File: src/rtl/upower_pkg.sv
// upower_pkg: shared store-path definitions (opcodes, drain states, queue entry,
// opcode-to-size decode).
package upower_pkg;

    localparam logic [5:0] OP_STB = 6'd38;
    localparam logic [5:0] OP_STH = 6'd44;
    localparam logic [5:0] OP_STW = 6'd36;
    localparam logic [5:0] OP_STD = 6'd62;

    typedef enum logic [1:0] {
        ST_IDLE,
        ST_BEAT0,
        ST_BEAT1
    } drain_state_t;

    // One queued store: effective address, raw RS value, size in bytes (1/2/4/8).
    typedef struct packed {
        logic [63:0] addr;
        logic [63:0] data;
        logic [3:0]  size;
    } store_entry_t;

    // Store size in bytes; 0 marks an opcode that is not a store.
    function automatic logic [3:0] size_from_op(input logic [5:0] op);
        case (op)
            OP_STB:  return 4'd1;
            OP_STH:  return 4'd2;
            OP_STW:  return 4'd4;
            OP_STD:  return 4'd8;
            default: return 4'd0;
        endcase
    endfunction

endpackage

File: src/rtl/store_fifo.sv
// store_fifo: DEPTH-entry circular buffer of store entries. Exposes the head
// and the entry behind it so the drain FSM can chain beats without a bubble.
module store_fifo
    import upower_pkg::*;
#(
    parameter int unsigned DEPTH = 4
) (
    input  logic                         clk,
    input  logic                         rst_n,
    input  logic                         push,
    input  logic                         pop,
    input  store_entry_t                 wr_entry,
    output store_entry_t                 head,
    output store_entry_t                 after_head,
    output logic [$clog2(DEPTH+1)-1:0]   count
);

    localparam int unsigned AW = $clog2(DEPTH);
    localparam int unsigned CW = $clog2(DEPTH+1);

    store_entry_t   mem [DEPTH];
    logic [AW-1:0]  wr_ptr;
    logic [AW-1:0]  rd_ptr;

    // Entry storage; needs no reset because occupancy gates every read.
    always_ff @(posedge clk) begin
        if (push) mem[wr_ptr] <= wr_entry;
    end

    // Pointers wrap naturally (DEPTH is a power of two); count tracks occupancy.
    always_ff @(posedge clk or negedge rst_n) begin
        if (!rst_n) begin
            wr_ptr <= '0;
            rd_ptr <= '0;
            count  <= '0;
        end else begin
            if (push) wr_ptr <= wr_ptr + AW'(1);
            if (pop)  rd_ptr <= rd_ptr + AW'(1);
            case ({push, pop})
                2'b10:   count <= count + CW'(1);
                2'b01:   count <= count - CW'(1);
                default: count <= count;
            endcase
        end
    end

    assign head       = mem[rd_ptr];
    assign after_head = mem[rd_ptr + AW'(1)];

endmodule

File: src/rtl/store_unit.sv
// store_unit: buffered store path. Turns stb/sth/stw/std into big-endian lane
// data plus byte enables, queues them, and drains over a req/ack handshake.
// Build option: define STORE_SPLIT_EN to split doubleword-crossing stores into
// two beats; without it such stores are dropped and flagged on align_err.
module store_unit
    import upower_pkg::*;
#(
    parameter int unsigned DEPTH = 4
) (
    input  logic                         clk,
    input  logic                         rst_n,
    input  logic                         st_valid,
    output logic                         st_ready,
    input  logic [5:0]                   st_opcode,
    input  logic [63:0]                  st_addr,
    input  logic [63:0]                  st_data,
    output logic                         mem_req,
    input  logic                         mem_ack,
    output logic [63:0]                  mem_addr,
    output logic [63:0]                  mem_wdata,
    output logic [7:0]                   mem_be,
    output logic [$clog2(DEPTH+1)-1:0]   count,
    output logic                         busy,
    output logic                         align_err
);

    localparam int unsigned CW = $clog2(DEPTH+1);

    drain_state_t  state;
    logic [3:0]    in_size;
    store_entry_t  in_entry;
    store_entry_t  head;
    store_entry_t  second;
    store_entry_t  next_entry;
    logic          accept;
    logic          push;
    logic          pop;
    logic          beat_done;
    logic          last_beat;
    logic          have_next;
    logic          load;
    logic [CW-1:0] avail;
    logic [2:0]    n_off;
    logic [63:0]   n_left;
    logic [7:0]    n_be_left;
    logic [63:0]   n_w0;
    logic [7:0]    n_be0;

    assign st_ready  = (count < CW'(DEPTH));
    assign busy      = (count != '0);
    assign accept    = st_valid && st_ready;
    assign in_size   = size_from_op(st_opcode);
    assign in_entry  = '{addr: st_addr, data: st_data, size: in_size};
    assign beat_done = mem_req && mem_ack;

`ifdef STORE_SPLIT_EN
    logic        cross_q;
    logic [63:0] w1_q;
    logic [7:0]  be1_q;
    logic        n_cross;
    logic [63:0] n_w1;
    logic [7:0]  n_be1;

    assign push      = accept && (in_size != '0);
    assign align_err = 1'b0;
    assign last_beat = (state == ST_BEAT0 && !cross_q) || (state == ST_BEAT1);
`else
    logic in_cross;

    assign in_cross  = ({1'b0, st_addr[2:0]} + in_size) > 4'd8;
    assign push      = accept && (in_size != '0) && !in_cross;
    assign last_beat = (state == ST_BEAT0);

    // Flag a rejected crossing store in the cycle after acceptance.
    always_ff @(posedge clk or negedge rst_n) begin
        if (!rst_n) align_err <= 1'b0;
        else        align_err <= accept && (in_size != '0) && in_cross;
    end
`endif

    assign pop   = beat_done && last_beat;
    assign avail = count - CW'(pop);

    // Pick the entry to load into BEAT0: the surviving queue head, or the store
    // being pushed right now when the queue drains empty, so a store into an
    // idle unit raises mem_req the very next cycle.
    always_comb begin
        have_next  = 1'b0;
        next_entry = head;
        if (avail != '0) begin
            have_next  = 1'b1;
            next_entry = pop ? second : head;
        end else if (push) begin
            have_next  = 1'b1;
            next_entry = in_entry;
        end
        load = have_next && ((state == ST_IDLE) || pop);
    end

    // Lane generation: left-justify the stored bytes, then shift right by the
    // byte offset; whatever spills past byte 7 belongs to the second beat.
    always_comb begin
        n_off     = next_entry.addr[2:0];
        n_left    = next_entry.data << {4'd8 - next_entry.size, 3'b000};
        n_be_left = 8'hFF << (4'd8 - next_entry.size);
        n_w0      = n_left >> {n_off, 3'b000};
        n_be0     = n_be_left >> n_off;
`ifdef STORE_SPLIT_EN
        n_cross   = ({1'b0, n_off} + next_entry.size) > 4'd8;
        n_w1      = n_left << {4'd8 - {1'b0, n_off}, 3'b000};
        n_be1     = n_be_left << (4'd8 - {1'b0, n_off});
`endif
    end

    // Drain FSM with registered beat outputs held stable until acked.
    always_ff @(posedge clk or negedge rst_n) begin
        if (!rst_n) begin
            state     <= ST_IDLE;
            mem_req   <= 1'b0;
            mem_addr  <= '0;
            mem_wdata <= '0;
            mem_be    <= '0;
`ifdef STORE_SPLIT_EN
            cross_q   <= 1'b0;
            w1_q      <= '0;
            be1_q     <= '0;
`endif
        end else if (load) begin
            state     <= ST_BEAT0;
            mem_req   <= 1'b1;
            mem_addr  <= {next_entry.addr[63:3], 3'b000};
            mem_wdata <= n_w0;
            mem_be    <= n_be0;
`ifdef STORE_SPLIT_EN
            cross_q   <= n_cross;
            w1_q      <= n_w1;
            be1_q     <= n_be1;
`endif
        end else if (beat_done) begin
`ifdef STORE_SPLIT_EN
            if (state == ST_BEAT0 && cross_q) begin
                state     <= ST_BEAT1;
                mem_addr  <= mem_addr + 64'd8;
                mem_wdata <= w1_q;
                mem_be    <= be1_q;
            end else begin
                state   <= ST_IDLE;
                mem_req <= 1'b0;
            end
`else
            state   <= ST_IDLE;
            mem_req <= 1'b0;
`endif
        end
    end

    store_fifo #(
        .DEPTH(DEPTH)
    ) u_fifo (
        .clk        (clk),
        .rst_n      (rst_n),
        .push       (push),
        .pop        (pop),
        .wr_entry   (in_entry),
        .head       (head),
        .after_head (second),
        .count      (count)
    );

endmodule
File: config.mk
export PLATFORM = asap7
export DESIGN_NAME = store_unit
export DESIGN_NICKNAME = d
export VERILOG_FILES = /design/src/rtl/upower_pkg.sv /design/src/rtl/store_fifo.sv /design/src/rtl/store_unit.sv
export SDC_FILE = /design/constraint.sdc
export NUM_CORES = 1
export LEC_CHECK = 0
export ABC_AREA = 1
export BUFFER_PORTS_ARGS = -buffer_cell BUFx2_ASAP7_75t_R
export CAP_MARGIN = 20
export CORE_MARGIN = 1.5
export CORE_UTILIZATION = 40
export CORNER = WC
export CTS_BUF_LIST = BUFx8_ASAP7_75t_R
export CTS_CLUSTER_DIAMETER = 15
export DETAILED_ROUTE_END_ITERATION = 10
export GPL_TIMING_DRIVEN = 0
export SKIP_CTS_REPAIR_TIMING = 1
export SLEW_MARGIN = 10
export SYNTH_ARGS = -nofsm -noshare
export SYNTH_HDL_FRONTEND = slang
export SYNTH_SLANG_ARGS = --single-unit
File: constraint.sdc
# times in ps, capacitances in fF
create_clock -name clk -period 2090 [get_ports clk]
set_input_delay 418 -clock clk [delete_from_list [all_inputs] [get_ports clk]]
set_output_delay 418 -clock clk [all_outputs]
set_load 1 [all_outputs]
## Word-level counts from Yosys, hierarchy flattened

Memory sizes are Yosys's and may differ from the RTL's.
Cells that the tools add are included.

| operators by class | value |
|---|---|
| add/sub/neg operators | 7 |
| order comparisons | 2 |
| eq/ne operators | 7 |
| shift operators | 4 |
| mux-type cells | 12 |
| reduce and logical (&&, ||, !) cells | 15 |

Operators with widths:

| kind | number |
|---|---|
| 132-bit two-way mux | 3 |
| 64-bit by 7-bit left shift with 64-bit output | 1 |
| 64-bit by 6-bit right shift with 64-bit output | 1 |
| 6-bit == test (second input constant) | 4 |
| 4-bit case mux with 4 select lines | 1 |
| 8-bit by 4-bit left shift with 8-bit output (first input constant) | 1 |
| 8-bit by 3-bit right shift with 8-bit output | 1 |
| 1-bit logical AND | 7 |
| 3-bit case mux with 2 select lines | 1 |
| 3-bit nonzero test | 2 |
| 1-bit two-way mux | 5 |
| 2-bit by 1-bit adder with 2-bit output (second input constant) | 2 |
| 3-bit by 4-bit adder with 4-bit output | 1 |
| 2-bit by 1-bit == test with 1-bit output (second input constant) | 2 |
| 4-bit > comparator (second input constant) | 1 |
| 2-bit two-way mux | 2 |
| 2-bit nonzero test | 2 |
| 4-bit nonzero test | 1 |
| 4-bit subtractor (first input constant) | 1 |
| 3-bit by 1-bit adder with 3-bit output (second input constant) | 1 |
| 3-bit < comparator (second input constant) | 1 |
| 3-bit by 1-bit subtractor with 3-bit output | 1 |
| 3-bit by 1-bit subtractor with 3-bit output (second input constant) | 1 |
| 2-bit == test (second input constant) | 1 |
| other kinds (3) | 3 |

| storage, ports and cells | value |
|---|---|
| bits in registers | 144 |
| memory bits (writable) | 528 |
| input port bits | 138 |
| output and inout port bits | 143 |
| logic and storage cells | 57 |
| memories | 1 |

Memories:

| memory | depth | bits a word | rd ports | clocked after Yosys merged registers in | write ports | RTL line | RTL |
|---|---|---|---|---|---|---|---|
| u_fifo.mem | 4 | 132 | 2 | 0 | 1 | store_fifo.sv:21 | `store_entry_t mem [DEPTH];` |

## Logic depth before layout (Yosys ltp)

Gate-level depths: netlist of the first run.

| depth | value |
|---|---|
| word-level depth | 11 |
| gate-level depth with buffers | 25 |
| gate-level depth less buffers | 22 |

## Hierarchy

A second synthesis of the first run with hierarchy kept.

| unflattened totals | value |
|---|---|
| cells, all modules | 5973 |
| area total of the unflattened synthesis | 699.315 µm² |

Modules (own cells, without submodules):

| module | times used | cells each | area an instance (µm²) | seq. area each (µm²) |
|---|---|---|---|---|
| store_fifo | 1 | 3685 | 447.227 | 156.618 |
| store_unit | 1 | 2288 | 252.088 | 51.176 |

## Least setup slack after synthesis of the first run

Ideal clock, no wire load.

| timing | value |
|---|---|
| path type | input -> register |
| from | input port st_opcode[4] |
| to | register mem_wdata[39] |
| setup time | 41.1 ps |
| data arrival time | 1110.6 ps |
| required time | 2048.9 ps |
| setup slack | 938.3 ps |
| stages on the path | 20 |
| path buffers | 3 |
| cell sequence | INVx1 NAND2x1 NOR2x2 NAND2x2 XNOR2x2 XOR2x1 OAI21x1 NAND2x2 BUFx6f NAND2x1 AOI21x1 BUFx3 NAND2x2 OAI21x1 AOI21x1 BUFx3 OAI21x1 NAND3x1 NAND2x1 OAI22x1 |

| on the way | value |
|---|---|
| cells in the longest elaborated chain, start to end | 11 |
| elaborated cells between the ends (all ways) | 19 |
| classes of those cells | add/sub: 2; order compare: 1; eq/ne: 4; shift: 2; mux: 5; reduce/logical: 5 |

RTL lines:

| element | RTL line | RTL |
|---|---|---|
| start: declaration | store_unit.sv:14 | `input logic [5:0] st_opcode,` |
| 6-bit == test | upower_pkg.sv:25 | `case (op)` |
| 4-bit case mux with 4 select lines (*) | upower_pkg.sv:25 |  |
| 3-bit by 4-bit adder with 4-bit output | store_unit.sv:70 | `assign in_cross = ({1'b0, st_addr[2:0]} + in_size) > 4'd8;` |
| 4-bit > comparator | store_unit.sv:70 |  |
| 1-bit logical NOT | store_unit.sv:71 | `assign push = accept && (in_size != '0) && !in_cross;` |
| 1-bit logical AND | store_unit.sv:71 |  |
| 132-bit two-way mux | store_unit.sv:93 | `end else if (push) begin` |
| 132-bit two-way mux | store_unit.sv:90 | `if (avail != '0) begin` |
| 4-bit subtractor | store_unit.sv:104 | `n_left = next_entry.data << {4'd8 - next_entry.size, 3'b000};` |
| 64-bit by 7-bit left shift with 64-bit output | store_unit.sv:104 |  |
| 64-bit by 6-bit right shift with 64-bit output | store_unit.sv:106 | `n_w0 = n_left >> {n_off, 3'b000};` |
| end signal: assignment | store_unit.sv:132 | `mem_wdata <= n_w0;` |
| end: declaration | store_unit.sv:20 | `output logic [63:0] mem_wdata,` |

Every way passes the cells marked *; elsewhere a longest branch is shown, timed or not.
A chain may end at the register's enable or synchronous reset.

## Worst setup path after layout of the first run

| timing | value |
|---|---|
| from | input port mem_ack |
| to | register mem_wdata[48] |

| on the way | value |
|---|---|
| cells in the longest elaborated chain, start to end | 8 |
| elaborated cells between the ends (all ways) | 12 |
| classes of those cells | add/sub: 2; shift: 2; mux: 3; reduce/logical: 5 |

RTL lines:

| element | RTL line | RTL |
|---|---|---|
| start: declaration | store_unit.sv:18 | `input logic mem_ack,` |
| 1-bit logical AND (*) | store_unit.sv:54 | `assign beat_done = mem_req && mem_ack;` |
| 1-bit logical AND (*) | store_unit.sv:81 | `assign pop = beat_done && last_beat;` |
| 3-bit by 1-bit subtractor with 3-bit output | store_unit.sv:82 | `assign avail = count - CW'(pop);` |
| 3-bit nonzero test | store_unit.sv:90 |  |
| 132-bit two-way mux | store_unit.sv:90 |  |
| 4-bit subtractor | store_unit.sv:104 |  |
| 64-bit by 7-bit left shift with 64-bit output | store_unit.sv:104 |  |
| 64-bit by 6-bit right shift with 64-bit output | store_unit.sv:106 |  |

Marks and branches as above.

==> results.txt, run 1 <==
The run finished with clean final reports. The remaining max-slew budget at the tightest pin is 0.347. In this run the register-to-register setup slack is 975 ps.

The netlist area before placement is 620 sq um. The maximum clock path buffer count is 3. The number of global-route vias before repair was 44186. The worst setup path is launched from an input pin. The layout-stage area growth over the synthesis result is 9.60%.

The startpoint identified for the worst register-to-register timing path is mem_req. The max-cap check violation count is 0. The synthesized design contains 670 register bits.

Subtracting the final worst setup slack from the clock period gives 1308 ps. TritonCTS built the clock tree. The final routed DRC violation total is 0. Dividing the detail-routed wire length by the instance count gives 3.54 um. Clock tree synthesis selected as its root buffer the cell BUFx8_ASAP7_75t_R.

The total number of placement rows came out at 145. The count of H-tree levels built during CTS came out at 3. Dividing the final minimum period by the clock period gives 0.626. The die covers 0.00180 sq mm. After the last flow step, the layout net total stands at 5771.

The later-pin clock latency in the skew report is 148 ps. The count of nets left with antenna violations after detail routing is 0. The cell area after layout is 680 sq um.

The vertical die dimension is 42.4 um. The number of port buffers came out at 274. The transition time at the pin with the least slew margin came out at 209 ps.

In the layout the commonest cells are 876 x AO21x1_ASAP7_75t_R, 746 x NOR2x1_ASAP7_75t_R, 679 x BUFx2_ASAP7_75t_R, 528 x DFFHQNx1_ASAP7_75t_R, 353 x OR2x2_ASAP7_75t_R. The post-detailed-placement half-perimeter wirelength came out at 15.6 mm. The count of cell types in the netlist is 41. The largest vdd supply drop came out at 2.13 mV. The placeable core region is 0.00154 sq mm. The number of clock buffers inserted by TritonCTS came out at 89. The final setup violation count is 0. The total of warnings raised by yosys came out at 1. The worst hold path begins at mem_addr[49]. Counting tap cells, the placed design contains a total of 5905 instances.

The capturing point of the worst reg2reg path is mem_wdata[48]. Before CTS, the worst setup slack after placement is 658 ps. The repair_antennas step left the layout with diodes totalling 0. Once routing completed, OpenROAD measured the worst setup slack at 782 ps.

The count of pins over their slew limit was 0. Setup repair after global routing left no endpoint under its margin. The overflow left after global routing came out at 0.

The number of instances in the synthesized netlist is 5123. For this run, the register share of the synthesized area comes to 0.335. Data arrives at the worst endpoint at 1435 ps.

Adding up every negative setup slack in the final design gives 0 ps. The post-layout instance count excluding filler cells came out at 6069. The path type of the worst setup path is in2reg. Along the worst hold path, the cell count comes to 1. Counting the fill cells in the layout gives 8213. CTS saw 670 sinks. The data required time at the worst endpoint came out at 2218 ps. The worst-path maximum fanout is 10. The wire length after detailed routing came out at 21.5 mm. For this design the ratio of total power to cell area is 3840 mW/mm^2. On the final layout, the worst clock skew is 14.1 ps. The mean number of vias per cell is 8.53. The maximum clock rate came out at 765 MHz.

The share of cells above drive strength 1 came out at 0.290. The initial utilization of the core area, before any placement, comes to 0.403. The cell leakage power came out at 7.51 uW. The detailed router placed 51785 vias in this run. The clock transition at the registers of the reported paths came out at 22 ps. The worst min-delay path category is reg2reg. The cell area reported after detailed placement is 658 sq um.

The first-pass iteration count of the detailed router came out at 5. STA classifies the critical path endpoint as a flop. The first global-routing pass estimated 29.9 mm of wire. The length in cells of the worst reg-to-reg path is 18. In this run, the number of DRC markers left after iteration 0 of detailed routing was 1112. Leaving out fill and tap cells, the most frequent cell in the layout is AO21x1_ASAP7_75t_R. The worst hold endpoint is mem_addr[49]. The number of placed I/O pins is 281. The chip width is 42.4 um. The hold violation count in the final report came to 0. Routability-driven placement finished with a final weighted congestion of 0.627. Entering global routing, the biggest net connects 62 pins. In this run the mean area of a mapped cell was 0.121 sq um. The global routing usage summed across all routing layers came out at 0.138.
==> worst max-delay path, cell delays in order <==
cell	delay, ps
BUFx2_ASAP7_75t_R	27
NAND2x1_ASAP7_75t_R	68
INVx2_ASAP7_75t_R	53
NAND2x1_ASAP7_75t_R	37
NAND2x1_ASAP7_75t_R	25
OR3x1_ASAP7_75t_R	47
BUFx3_ASAP7_75t_R	41
INVx2_ASAP7_75t_R	18
BUFx3_ASAP7_75t_R	49
BUFx2_ASAP7_75t_R	81
NAND2x1_ASAP7_75t_R	69
AND2x2_ASAP7_75t_R	53
BUFx2_ASAP7_75t_R	53
INVx1_ASAP7_75t_R	86
NOR2x1_ASAP7_75t_R	68
INVx1_ASAP7_75t_R	92
BUFx2_ASAP7_75t_R	97
OAI22x1_ASAP7_75t_R	29
==> Yosys cell counts <==
cell                     number  area, sq um
AO21x1_ASAP7_75t_R          876         76.6
NOR2x1_ASAP7_75t_R          746         65.3
DFFHQNx1_ASAP7_75t_R        528          154
BUFx2_ASAP7_75t_R           406         29.6
OR2x2_ASAP7_75t_R           353         30.9
NAND2x1_ASAP7_75t_R         343         30.0
AOI21x1_ASAP7_75t_R         315         36.7
OAI21x1_ASAP7_75t_R         306         35.7
INVx1_ASAP7_75t_R           293         12.8
OA21x2_ASAP7_75t_R          227         23.2
DFFASRHQNx1_ASAP7_75t_R     142         53.8
OA211x2_ASAP7_75t_R         134         15.6
AO32x1_ASAP7_75t_R          120         14.0
AO221x1_ASAP7_75t_R          86         12.5
AND2x2_ASAP7_75t_R           38         3.32
BUFx3_ASAP7_75t_R            32         2.80
NAND3x1_ASAP7_75t_R          31         4.97
AND3x1_ASAP7_75t_R           25         2.19
AOI22x1_ASAP7_75t_R          23         3.35
OAI22x1_ASAP7_75t_R          14         2.04
OA22x2_ASAP7_75t_R           11         1.60
OR3x1_ASAP7_75t_R            11        0.962
XOR2x2_ASAP7_75t_R           11         1.76
BUFx6f_ASAP7_75t_R            8         1.17
INVx2_ASAP7_75t_R             7        0.408
NOR2x2_ASAP7_75t_R            7         1.02
NOR3x1_ASAP7_75t_R            6        0.962
AO22x1_ASAP7_75t_R            5        0.656
NAND2x2_ASAP7_75t_R           5        0.729
BUFx4_ASAP7_75t_R             2        0.204
OR4x1_ASAP7_75t_R             2        0.204
AND4x1_ASAP7_75t_R            1        0.102
AND4x2_ASAP7_75t_R            1        0.117
BUFx12f_ASAP7_75t_R           1        0.262
BUFx4f_ASAP7_75t_R            1        0.117
INVx3_ASAP7_75t_R             1       0.0729
NAND3x2_ASAP7_75t_R           1        0.292
TIEHIx1_ASAP7_75t_R           1       0.0437
TIELOx1_ASAP7_75t_R           1       0.0437
XNOR2x2_ASAP7_75t_R           1        0.160
XOR2x1_ASAP7_75t_R            1        0.175
==> cell type report <==
type | count | area, sq um | area share
repair buffers | 276 | 21.0 | 0.0308
clock buffers | 105 | 18.4 | 0.0270
tie cells | 145 | 6.34 | 0.00933
multi-input cells | 3700 | 365 | 0.537
plain buffers | 450 | 34.1 | 0.0502
clock inverters | 59 | 3.43 | 0.00504
inverters | 301 | 13.3 | 0.0196
well taps | 363 | 10.6 | 0.0156
flip-flops and latches | 670 | 208 | 0.306
==> kinds of logic (layout without fill, tap and decap cells) <==
kind of cell	after synthesis	count (layout)	synth area share
flip-flops	670	670	0.335
AND/OR/NAND/NOR	1570	1570	0.227
XOR/XNOR	13	13	0.00338
other	2	145	0.000141
buffers and inverters	751	1191	0.0765
AO/OA/AOI/OAI	2117	2117	0.358
==> where the power goes <==
| part | internal [uW] | switching, uW |
|---|---|---|
| sequential | 491 | 89.6 |
| combinational | 734 | 1030 |
| clock | 138 | 118 |
==> worst max path at each step <==
stage / from / endpoint / slack [ps]
after floorplan: st_opcode[4] / mem_wdata[39] / 938
after global placement: mem_ack / mem_wdata[52] / 658
after detailed placement: mem_ack / mem_wdata[39] / 658
after CTS: mem_ack / mem_wdata[48] / 812
after global routing: mem_ack / mem_wdata[50] / 769
final: mem_ack / mem_wdata[48] / 782
==> per-layer routing <==
| metal | GRT usage | wire (um) | share of wire | vias to the layer above |
|---|---|---|---|---|
| M2 | 0.325 | 8060 | 0.38 | 28710 |
| M7 | 0.00147 | 26 | 0.0012 | - |
| M5 | 0.0375 | 883 | 0.041 | 20 |
| M6 | 0.0000684 | 8 | 0.00037 | 10 |
| M1 | - | - | - | 18357 |
| M4 | 0.0567 | 2940 | 0.14 | 547 |
| M3 | 0.260 | 9570 | 0.45 | 4141 |
==> stage by stage <==
step | hold WS [ps] | util | power, uW
floorplan | 79.0 | - | 2010
global placement | 81.8 | 0.426 | 2330
detailed placement | 82.3 | 0.427 | 2340
CTS | 82.4 | 0.441 | 2590
global route | 83.8 | 0.441 | 2700
finish | 82.0 | 0.441 | 2610
==> sequential cells by signal (all words and copies together) (netlist names) <==
signal	cells
u_fifo.wr_ptr	2
mem_req	1
mem_wdata	64
mem_be	8
mem_addr	61
align_err	1
u_fifo.count	3
u_fifo.mem	528
u_fifo.rd_ptr	2
(Power assumes the default switching activity.)
==> run 2, diff against run 1 <==
Settings changed: ABC_AREA 1 to 0.
Clock period 2090 ps to 1230 ps, I/O delays scaled along.
==> run 2 against run 1 <==
Compared with the run above: die area decreased by 1.1%; largest power group unchanged; critical path type unchanged; global-route usage increased by 0.75 points; non-clock buffer count increased by 56; cell count decreased by 0.20%; register-to-register slack got worse by 870 ps.
==> results.txt, run 2 <==
The sum of negative setup slack is 0 ps (unchanged). The clock transition at the registers of the reported paths came out at 22 ps (about the same). The data arrival at the endpoint of the critical path came out at 1277 ps (was 1435 ps). The simple-gate share of the synthesized area is 0.241 (was 0.227). The launching element type of the critical path is an input pin (unchanged).

The post-route clock period utilization is 0.953. The maximum clock path buffer count came out at 3 (unchanged). The per-cell routed wire length was 3.73 um (was 3.54 um).

The length in cells of the worst reg-to-reg path is 13 (was 18). The final clock skew came out at 15.6 ps (was 14.1 ps). The worst hold endpoint is mem_addr[24] (was mem_addr[49]). The starting density of the core is 0.403 (about the same). The number of global-route vias before repair was 45261 (was 44186). The number of inserted filler cells in the final layout was 8181 (was 8213). The last weighted congestion value of the routability-driven placer is 0.651 (was 0.627).

The number of clock buffers inserted by TritonCTS is 88 (was 89). The worst setup slack after layout is 57.6 ps (was 782 ps). The master cell of the clock root buffer is BUFx8_ASAP7_75t_R (unchanged). The worst-path maximum fanout is 10 (unchanged). The clock period minus final worst setup slack is 1172 ps. The worst min-delay path category is reg2reg (unchanged). The post-synthesis adder-cell area fraction is 0.000214 (was 0). The die outline area came out at 0.00178 sq mm (was 0.00180 sq mm). The wire length after detailed routing was 22.6 mm (was 21.5 mm). Run status: completed (unchanged). The most used standard cell by instance count after synthesis is AO21x1_ASAP7_75t_R (unchanged). The layout-stage area growth over the synthesis result was 9.76% (was 9.60%). The number of sinks driven by the clock tree came out at 670 (unchanged). The number of placed I/O pins came out at 281 (unchanged). The number of port buffers is 276 (was 274). The global routing usage summed across all routing layers came out at 0.146 (was 0.138). The overflow left after global routing is 0 (unchanged). The fraction of synthesis flops using an asynchronous set or reset pin is 0.212 (unchanged).

The hold-critical path depth came out at 1 (unchanged). The start point of the worst hold path is mem_addr[24] (was mem_addr[49]). The max-cap check violation count was 0 (unchanged). The area fraction of the dominant cell type after synthesis came out at 0.251 (was 0.248). The placeable core region is 0.00152 sq mm (was 0.00154 sq mm). The final setup violation count came out at 0 (unchanged). The dominant combinational cell family by area after synthesis was compound AO/OA/AOI/OAI gates (unchanged).

The later-pin clock latency in the skew report came out at 148 ps (about the same). Most used standard cells in the synthesized netlist: 902 x AO21x1_ASAP7_75t_R, 683 x NOR2x1_ASAP7_75t_R, 528 x DFFHQNx1_ASAP7_75t_R (was 876 x AO21x1_ASAP7_75t_R, 746 x NOR2x1_ASAP7_75t_R, 528 x DFFHQNx1_ASAP7_75t_R). The first-pass iteration count of the detailed router came out at 5 (unchanged).

The pin count of the biggest net entering global routing is 58 (was 62). The total of warnings raised by yosys came out at 1 (unchanged). The portion of the post-synthesis area used by sequential elements came out at 0.339 (was 0.335). The final routed DRC violation total came out at 0 (unchanged). The path type of the worst setup path is in2reg (unchanged). The TritonCTS clock tree is built (unchanged). The data required time at the worst endpoint came to 1335 ps (was 2218 ps).

The transition time at the pin with the least slew margin is 220 ps (was 209 ps). The setup slack on the worst flop-to-flop path came out at 105 ps (was 975 ps). The most common cell after layout, fill and taps aside is AO21x1_ASAP7_75t_R (unchanged). The chip width came out at 42.1 um (was 42.4 um). The parity-gate share of the synthesized area counting xor and xnor cells came to 0.00290 (was 0.00338). The remaining max-slew budget at the tightest pin came out at 0.313 (was 0.347). The post-detailed-placement half-perimeter wirelength came to 16.5 mm (was 15.6 mm). The cell leakage power is 7.31 uW (was 7.51 uW). The most used flip-flop cell after synthesis is DFFHQNx1_ASAP7_75t_R (unchanged).

Most used cells in the layout excluding fill and tap cells: 902 x AO21x1_ASAP7_75t_R, 749 x BUFx2_ASAP7_75t_R, 683 x NOR2x1_ASAP7_75t_R, 528 x DFFHQNx1_ASAP7_75t_R, 437 x OA211x2_ASAP7_75t_R (was 876 x AO21x1_ASAP7_75t_R, 746 x NOR2x1_ASAP7_75t_R, 679 x BUFx2_ASAP7_75t_R, 528 x DFFHQNx1_ASAP7_75t_R, 353 x OR2x2_ASAP7_75t_R). The total number of placement rows came out at 144 (was 145). The mean post-synth cell area is 0.120 sq um (was 0.121 sq um). The number of instances in the synthesized netlist came to 5112 (was 5123). The largest vdd supply drop came out at 2.70 mV (was 2.13 mV).

The number of violations reported at the end of detailed-routing iteration 0 is 1580 (was 1112). Top post-synthesis cells by area: DFFHQNx1_ASAP7_75t_R 25%, AO21x1_ASAP7_75t_R 13%, NOR2x1_ASAP7_75t_R 9.7%, DFFASRHQNx1_ASAP7_75t_R 8.8%, OA211x2_ASAP7_75t_R 8.3% (was DFFHQNx1_ASAP7_75t_R 25%, AO21x1_ASAP7_75t_R 12%, NOR2x1_ASAP7_75t_R 11%, DFFASRHQNx1_ASAP7_75t_R 8.7%, AOI21x1_ASAP7_75t_R 5.9%). The hold violation count in the final report is 0 (unchanged). The mean number of vias per cell came out at 9.01 (was 8.53).

Largest registers: u_fifo.mem x528, mem_wdata x64, mem_addr x61 (unchanged). Based on the critical path, the design can be clocked at up to 853 MHz. The detailed-route via count is 54566 (was 51785). The first-pass GRT wire length is 30.8 mm (was 29.9 mm). Setup repair after global routing missed its margin: no (unchanged). The register ranked first by flip-flop count is u_fifo.mem (unchanged). The leading area contributor after synthesis was DFFHQNx1_ASAP7_75t_R (unchanged). The count of nets left with antenna violations after detail routing is 0 (unchanged). The area of the multi-input gates is 351 sq um (was 365 sq um).

The total power per unit cell area was 6290 mW/mm^2 (was 3840 mW/mm^2). The register bit count reported by yosys is 670 (unchanged). The net total in the final layout came out at 5761 (was 5771). The netlist area before placement came to 613 sq um (was 620 sq um). The pre-CTS setup slack is -50.0 ps (was 658 ps). The count of H-tree levels built during CTS is 3 (unchanged). The flip-flop count of the largest register, all copies and words added came out at 528 (unchanged). The capturing point of the worst reg2reg path is mem_wdata[31] (was mem_wdata[48]). The vertical die dimension came out at 42.1 um (was 42.4 um). The share of cells above drive strength 1 is 0.314 (was 0.290). The area taken by flip-flops and latches is 208 sq um (unchanged).

The total inserted antenna cells is 0 (unchanged). The count of cell types in the netlist is 45 (was 41). The count of pins over their slew limit is 0 (unchanged). The nature of the critical path endpoint is a flop (unchanged). The reg-to-reg startpoint is u_fifo.count[2] (was mem_req). The area fraction in compound gates after synthesis is 0.329 (was 0.358).
==> run 2: cell count changes after synthesis, sizes merged, moves of 55 or more <==
cell   delta
NAND2    +56
AO22     +74
OA21     -96
AND5     +61
AOI21   -294
NOR2     -70
AO221    +55
OR3      +98
OAI21   -294
AND2    +135
OA211   +303
INV      +90
OR2     -252
==> run 2: kinds of logic (layout without fill, tap and decap cells) <==
group / Yosys count / in the layout
XOR/XNOR: 11 / 11
buffers and inverters: 895 / 1336
adder cells (fa/ha/maj): 1 / 1
AO/OA/AOI/OAI: 1888 / 1888
other: 2 / 145
AND/OR/NAND/NOR: 1645 / 1645
flip-flops: 670 / 670
==> run 2: layout make-up <==
class,count,area share
inverter,391,0.0254
tie,145,0.00943
clock buffer,107,0.0278
sequential,670,0.309
buffer,504,0.0554
timing repair buffer,278,0.0314
tap,361,0.0156
clock inverter,56,0.00479
multi-input combinational,3545,0.521
==> run 2: metrics by stage <==
| stage | util | hold slack (ps) | cell area (sq um) | std cells | power [uW] |
|---|---|---|---|---|---|
| 2_1_floorplan | - | 79.0 | 619 | 5255 | 3190 |
| 3_3_place_gp | 0.428 | 83.2 | 650 | 5892 | 3730 |
| 3_5_place_dp | 0.428 | 83.0 | 651 | 5894 | 3740 |
| 4_1_cts | 0.443 | 83.2 | 673 | 6057 | 4170 |
| 5_1_grt | 0.443 | 87.1 | 673 | 6057 | 4330 |
| 6_report | 0.443 | 82.8 | 673 | 6057 | 4230 |
==> run 2: how the worst max path moves through the flow <==
stage / startpoint / to / slack (ps) / depth (start not counted)
after floorplan: st_opcode[0] / mem_wdata[28] / 194 / 17
after global placement: st_opcode[0] / mem_addr[10] / -48 / 14
after detailed placement: st_opcode[0] / mem_addr[10] / -50 / 15
after CTS: st_opcode[0] / mem_addr[10] / 105 / 15
after global routing: st_opcode[0] / mem_addr[10] / 69 / 15
final: st_opcode[0] / mem_wdata[31] / 58 / 15
==> run 2: metal layers <==
| metal | track usage | vias up | wire length [um] | share of wire |
|---|---|---|---|---|
| M3 | 0.272 | 5186 | 9910 | 0.44 |
| M7 | 0.00184 | - | 32 | 0.0014 |
| M6 | 0.00234 | 11 | 57 | 0.0025 |
| M2 | 0.338 | 29828 | 8100 | 0.36 |
| M5 | 0.0410 | 59 | 1010 | 0.045 |
| M1 | - | 18793 | - | - |
| M4 | 0.0636 | 689 | 3510 | 0.16 |
==> run 2: worst max-delay path, cell delays in order <==
cell                  delay, ps
BUFx2_ASAP7_75t_R            24
INVx1_ASAP7_75t_R            56
AND4x1_ASAP7_75t_R           94
OAI21x1_ASAP7_75t_R          67
AOI211x1_ASAP7_75t_R        111
OR3x1_ASAP7_75t_R            84
BUFx3_ASAP7_75t_R            64
BUFx2_ASAP7_75t_R            79
AOI221x1_ASAP7_75t_R        119
BUFx2_ASAP7_75t_R            92
BUFx2_ASAP7_75t_R            62
AND3x1_ASAP7_75t_R           33
AO221x1_ASAP7_75t_R          48
OR3x1_ASAP7_75t_R            55
AOI22x1_ASAP7_75t_R          26
==> run 2: where the power goes <==
group	leakage, uW	internal [uW]	switching [uW]	total, uW
Combinational	4.85	1300	1450	2750
Clock	0.387	238	198	436
Sequential	2.08	873	176	1050
